$ cat config.mk
export PLATFORM = ihp-sg13g2
export DESIGN_NAME = instr_fetch
export DESIGN_NICKNAME = d
export VERILOG_FILES = /design/src/rtl/proc_pkg.sv /design/src/rtl/fetch_skid.sv /design/src/rtl/instr_fetch.sv
export SDC_FILE = /design/constraint.sdc
export NUM_CORES = 1
export LEC_CHECK = 0
export ABC_AREA = 1
export BUFFER_PORTS_ARGS = -buffer_cell sg13g2_buf_2
export CAP_MARGIN = 20
export CORE_MARGIN = 25
export CORE_UTILIZATION = 49
export DETAILED_ROUTE_END_ITERATION = 12
export GPL_TIMING_DRIVEN = 0
export PLACE_DENSITY_LB_ADDON = 0.15
export SLEW_MARGIN = 20
export SYNTH_ARGS = -nofsm -noshare
export SYNTH_HDL_FRONTEND = slang
export SYNTH_SLANG_ARGS = --single-unit
$ cat constraint.sdc
create_clock -name clk -period 12.63 [get_ports clk]
set_input_delay 3.789 -clock clk [delete_from_list [all_inputs] [get_ports clk]]
set_output_delay 3.789 -clock clk [all_outputs]
set_load 0.02 [all_outputs]
$ cat src/rtl/proc_pkg.sv
// proc_pkg: instruction field positions, PC step and the fetch entry type
// shared by the fetch stage and its skid buffer.
package proc_pkg;
    localparam int ENTRY_PC_W   = 32;
    localparam int ENTRY_WORD_W = 32;
    localparam int TIPO_MSB     = 31;
    localparam int OP_MSB       = 29;
    localparam int INM_BIT      = 27;
    localparam int PC_STEP      = 4;
    typedef struct packed {
        logic [ENTRY_WORD_W-1:0] word;
        logic [ENTRY_PC_W-1:0]   pc;
    } fetch_entry_t;
endpackage

$ cat src/rtl/fetch_skid.sv
// fetch_skid: one-entry buffer holding a returned instruction word while the
// IF/ID stage is stalled; flush beats capture, capture beats drain.
module fetch_skid
    import proc_pkg::*;
(
    input  logic         clk,
    input  logic         rst,
    input  logic         i_flush,
    input  logic         i_capture,
    input  logic         i_drain,
    input  fetch_entry_t i_entry,
    output logic         o_valid,
    output fetch_entry_t o_entry
);
    logic         r_valid;
    fetch_entry_t r_entry;

    always_ff @(posedge clk or posedge rst) begin
        if (rst) begin
            r_valid <= 1'b0;
            r_entry <= '0;
        end else if (i_flush) begin
            r_valid <= 1'b0;
        end else if (i_capture) begin
            r_valid <= 1'b1;
            r_entry <= i_entry;
        end else if (i_drain) begin
            r_valid <= 1'b0;
        end
    end

    assign o_valid = r_valid;
    assign o_entry = r_entry;
endmodule

$ cat src/rtl/instr_fetch.sv
// instr_fetch: PC generation, synchronous instruction-memory requests and the
// registered IF/ID stage with stall skid buffer and PCsrc redirect.
module instr_fetch
    import proc_pkg::*;
#(
    parameter int              PC_W     = ENTRY_PC_W,
    parameter int              INSTR_W  = ENTRY_WORD_W,
    parameter logic [PC_W-1:0] RESET_PC = '0
) (
    input  logic               clk,
    input  logic               rst,
    output logic [PC_W-1:0]    imem_addr,
    input  logic [INSTR_W-1:0] imem_rdata,
    input  logic               stall,
    input  logic               PCsrc,
    input  logic [PC_W-1:0]    pc_target,
    output logic               instr_valid,
    output logic [INSTR_W-1:0] instr,
    output logic [1:0]         tipo,
    output logic [1:0]         op,
    output logic               Inm,
    output logic [PC_W-1:0]    pc_out,
    output logic [PC_W-1:0]    pc_plus4
);
    logic [PC_W-1:0] r_fetch_pc;
    logic [PC_W-1:0] r_req_pc;
    logic            r_req_v;
    logic            r_ifid_v;
    fetch_entry_t    r_ifid;
    fetch_entry_t    w_mem_entry;
    fetch_entry_t    w_skid_entry;
    logic            w_skid_v;
    logic            w_skid_capture;
    logic            w_skid_drain;
    logic            w_load;

    assign w_mem_entry = {imem_rdata, r_req_pc};
    // Stalled: park the arriving word in an empty skid. Running: refill the
    // skid with the arriving word while the old skid entry moves into IF/ID.
    assign w_skid_capture = !PCsrc && r_req_v && (stall ? !w_skid_v : w_skid_v);
    assign w_skid_drain   = !PCsrc && !stall && w_skid_v;
    assign w_load         = w_skid_v || r_req_v;

    fetch_skid u_skid (
        .clk       (clk),
        .rst       (rst),
        .i_flush   (PCsrc),
        .i_capture (w_skid_capture),
        .i_drain   (w_skid_drain),
        .i_entry   (w_mem_entry),
        .o_valid   (w_skid_v),
        .o_entry   (w_skid_entry)
    );

    always_ff @(posedge clk or posedge rst) begin
        if (rst) begin
            r_fetch_pc <= RESET_PC;
            r_req_v    <= 1'b0;
            r_req_pc   <= '0;
            r_ifid_v   <= 1'b0;
            r_ifid     <= '0;
        end else if (PCsrc) begin
            r_fetch_pc <= pc_target;
            r_req_v    <= 1'b0;
            r_ifid_v   <= 1'b0;
        end else if (stall) begin
            r_req_v    <= 1'b0;
        end else begin
            r_fetch_pc <= r_fetch_pc + PC_W'(PC_STEP);
            r_req_v    <= 1'b1;
            r_req_pc   <= r_fetch_pc;
            r_ifid_v   <= w_load;
            if (w_load)
                r_ifid <= w_skid_v ? w_skid_entry : w_mem_entry;
        end
    end

    assign imem_addr   = r_fetch_pc;
    assign instr_valid = r_ifid_v;
    assign instr       = r_ifid.word;
    assign tipo        = r_ifid.word[TIPO_MSB -: 2];
    assign op          = r_ifid.word[OP_MSB -: 2];
    assign Inm         = r_ifid.word[INM_BIT];
    assign pc_out      = r_ifid.pc;
    assign pc_plus4    = r_ifid.pc + PC_W'(PC_STEP);
endmodule

==> impl_metrics.csv <==
group,metric,value,unit
outcome,outcome,"finished, violations left",
outcome,violations,"max-fanout violations",
sta,final_max_slew_viol_count,0,
grt,grt_max_degree,17,
synth,syn-instance-count,991,
floorplanning,n_tap_cell,0,
synth,synthTopCellsByArea,"dfrbpq_1 (57%), o21ai_1 (10%), nand2_1 (8.0%)",
critical_path,cp_cell_sequence,"nand3_1 -> nor2_2 -> nand3_1 -> nor2_2 -> nand2_2 -> nor2_2 -> nand3_1 -> nor2_2 -> nand3_1 -> nor3_1 -> nand4_1 -> nor3_2 -> nand3_1 -> nor2_2 -> nand2_1 -> xnor2_1 -> buf_2",
clock_network,cts_sinks,195,
critical_path,cp_slowest_cell,"nand4_1",
critical_path,slowest_delay,260,ps
synth,yosysTopAreaCell,"dfrbpq_1",
floorplanning,io_pins,202,
critical_path,cp_top_family,"simple AND/OR/NAND/NOR gates",
detailed_routing,drt_first_pass_iters,4,
critical_path,startpoint_type,"flop",
clock_network,numCtsBuffers,49,
clock_network,cts_tree,"built",
detailed_routing,postRouteWirelength,38620,um
clock_network,hold_buffers,0,
sta,drv_fanout,1,
floorplanning,core,0.03336,sq mm
pwr,p_per_area,93.33,mW/mm^2
sta,fmax,149.4,MHz
sta,hold_viol_final,0,
grt,grt_overflow,0,
critical_path,cp_num_buf_inv,1,
floorplanning,num_rows,48,
job,maxCapViolCount,0,
worst_hold_path,min_path_type,"reg2reg",
detailed_routing,wl_per_cell,29.03,um
synth,synth_nets,1059,
placed_design,place_congestion,0.5672,
clock_network,cts_max_level,5,
cells_and_area,antennaDiodeCount,0,
synth,syn_avg_cell_area,16.86,sq um
critical_path,path_class,"reg2out",
sta,tightest_slew,301.4,ps
pwr,leakagePower,935.4,nW
critical_path,arrival,2900,ps
sta,relSlewSlack,87.98,%
grt,antenna_found_initial,0,
clock_network,path_clk_slew,30,ps
synth,syn_area,0.01671,sq mm
placed_design,portBuffers,200,
sta,timing.final.crit_period,6693,ps
cells_and_area,nets,1397,
cells_and_area,fin_util,61.98,%
floorplanning,dieArea,0.05506,sq mm
sta,min_period_over_period,52.99,%
clock_network,root_buffer,"buf_8",
critical_path,endpoint_kind,"output pin",
detailed_routing,route.detailed.drc,0,
synth,ys_types,28,
grt,grt_pass1_wl,58310,um
detailed_routing,drt_iter0_markers,417,
clock_network,cts_resized,0,
detailed_routing,dr_wl_metal3,18700,um
synth,ys_seq_elements,195,
pwr,irDropWorstVdd,0.001310,V
sta,skew,25.24,ps
clock_network,max-clock-path-buffers,3,
clock_network,cts_setup_buffers,0,
cells_and_area,area_delta_synth_final,23.74,%
critical_path,critPathRequiredTime,8840,ps
detailed_routing,wl_metal2,18970,um
synth,yosysSeqAreaShare,57.18,%
detailed_routing,metal4_length,944,um
detailed_routing,vias_per_cell,5.805,
grt,grt_pass1_vias,8199,
synth,synth_top_area_share,57.18,%
sta,setup_viol_count_final,0,
floorplanning,die_width,234.7,um
grt,track_usage,9.286,%
clock_network,clk_latency,380,ps
floorplanning,die_y,234.7,um
cells_and_area,drive_gt1_share,21.05,%
detailed_routing,postRouteAntennaNets,0,
floorplanning,start_util,50.09,%
synth,yosys_warnings,1,
critical_path,crit_fanout,5,
detailed_routing,num_vias,7721,
placed_design,place_hpwl,31430,um
sta,rsz0062_at_grt,"no",
sta,fin_tns_setup,0,ps
-- tightest hold or removal path, stage by stage (launching register included) --
cell	delay (ps)
dfrbpq_1	170
nand2_1	40
o21ai_1	40
-- kinds of logic (layout without fill, tap and decap cells) --
family | count (synthesis) | count (layout) | share of synthesized area [%]
AND/OR/NAND/NOR | 283 | 283 | 13.65
XOR/XNOR | 40 | 40 | 3.475
flip-flops | 195 | 195 | 57.18
multiplexers | 43 | 43 | 4.670
buffers and inverters | 180 | 519 | 7.114
AO/OA/AOI/OAI | 250 | 250 | 13.91
-- per-stage QoR --
step	power [W]	instances	setup slack (ps)	area, sq um	hold slack, ps
global placement	0.001375	1191	4005	18520	276.6
detailed placement	0.001376	1278	6302	19150	281.0
finish	0.001929	1330	5937	20670	287.9
global route	0.002003	1330	5588	20670	273.2
CTS	0.001938	1330	5901	20670	290.0
floorplan	0.001240	991	5326	16710	268.0
-- flip-flops by register name, indices dropped and copies added, names as in the netlist --
signal and count:
instr_valid 1, pc_out 32, u_skid.o_entry 64, r_req_v 1
r_req_pc 32, imem_addr 32, u_skid.o_valid 1, instr 32
-- cell usage in the layout (no fill, tap or decap), drive strengths merged --
cell and count:
nand4 8, o21ai 188, xor2 7, nor4 1, xnor2 33, nand2 190
and4 1, nand2b 1, a221oi 1, inv 112, dfrbpq 195, buf 407
nor3 11, and2 1, a22oi 28, mux2 43, nor2b 7, or2 1
a21oi 33, nand3 18, nor2 44
-- synth_stat cells --
master and instances:
nor3_1 3, o21ai_1 188, nand4_1 8, nand3_1 18, dfrbpq_1 195, xor2_1 7, inv_4 1, a221oi_1 1
and2_1 1, nand2_2 5, buf_4 1, xnor2_1 33, nor4_1 1, a22oi_1 28, buf_8 4, nor2_1 35
nand2_1 185, inv_1 108, buf_1 65, mux2_1 43, a21oi_1 33, nand2b_2 1, buf_2 1, or2_2 1
nor2b_1 7, nor2_2 9, nor3_2 8, and4_1 1
-- power breakdown --
group / switching [W] / internal [W]
combinational: 0.000185 / 0.000127
clock: 0.000186 / 0.000377
sequential: 0.0000541 / 0.00100
-- worst paths after layout --
check	cells past startpoint	end	startpoint	slack, ps
worst max-delay path	17	pc_plus4[30]	pc_out[3]	5940
max in group asynchronous	6	u_skid.o_entry[31]	rst	8070
worst min register to register	2	u_skid.o_entry[16]	u_skid.o_entry[16]	290
min in group asynchronous	4	pc_out[18]	rst	3990
worst max register to register	14	imem_addr[31]	imem_addr[3]	10130
worst min-delay path	2	u_skid.o_entry[16]	u_skid.o_entry[16]	290
-- routing by layer --
metal / up-vias / track usage (%) / part of all wire (%)
Metal2: 3505 / 21.50 / 49
Metal5: - / 0 / 0
Metal3: 129 / 15.98 / 48
Metal1: 4087 / - / -
Metal4: 0 / 0.2146 / 2.4
-- cell type report --
type                            count  area (sq um)
Fill cell                        1716         12680
Clock inverter                      3         16.33
Clock buffer                       49          1504
Inverter                          109         598.8
Buffer                             71         589.7
Timing Repair Buffer              287          2446
Multi-Input combinational cell    616          5966
Sequential cell                   195          9553
No activity file was read; power rests on OpenSTA's default activity.
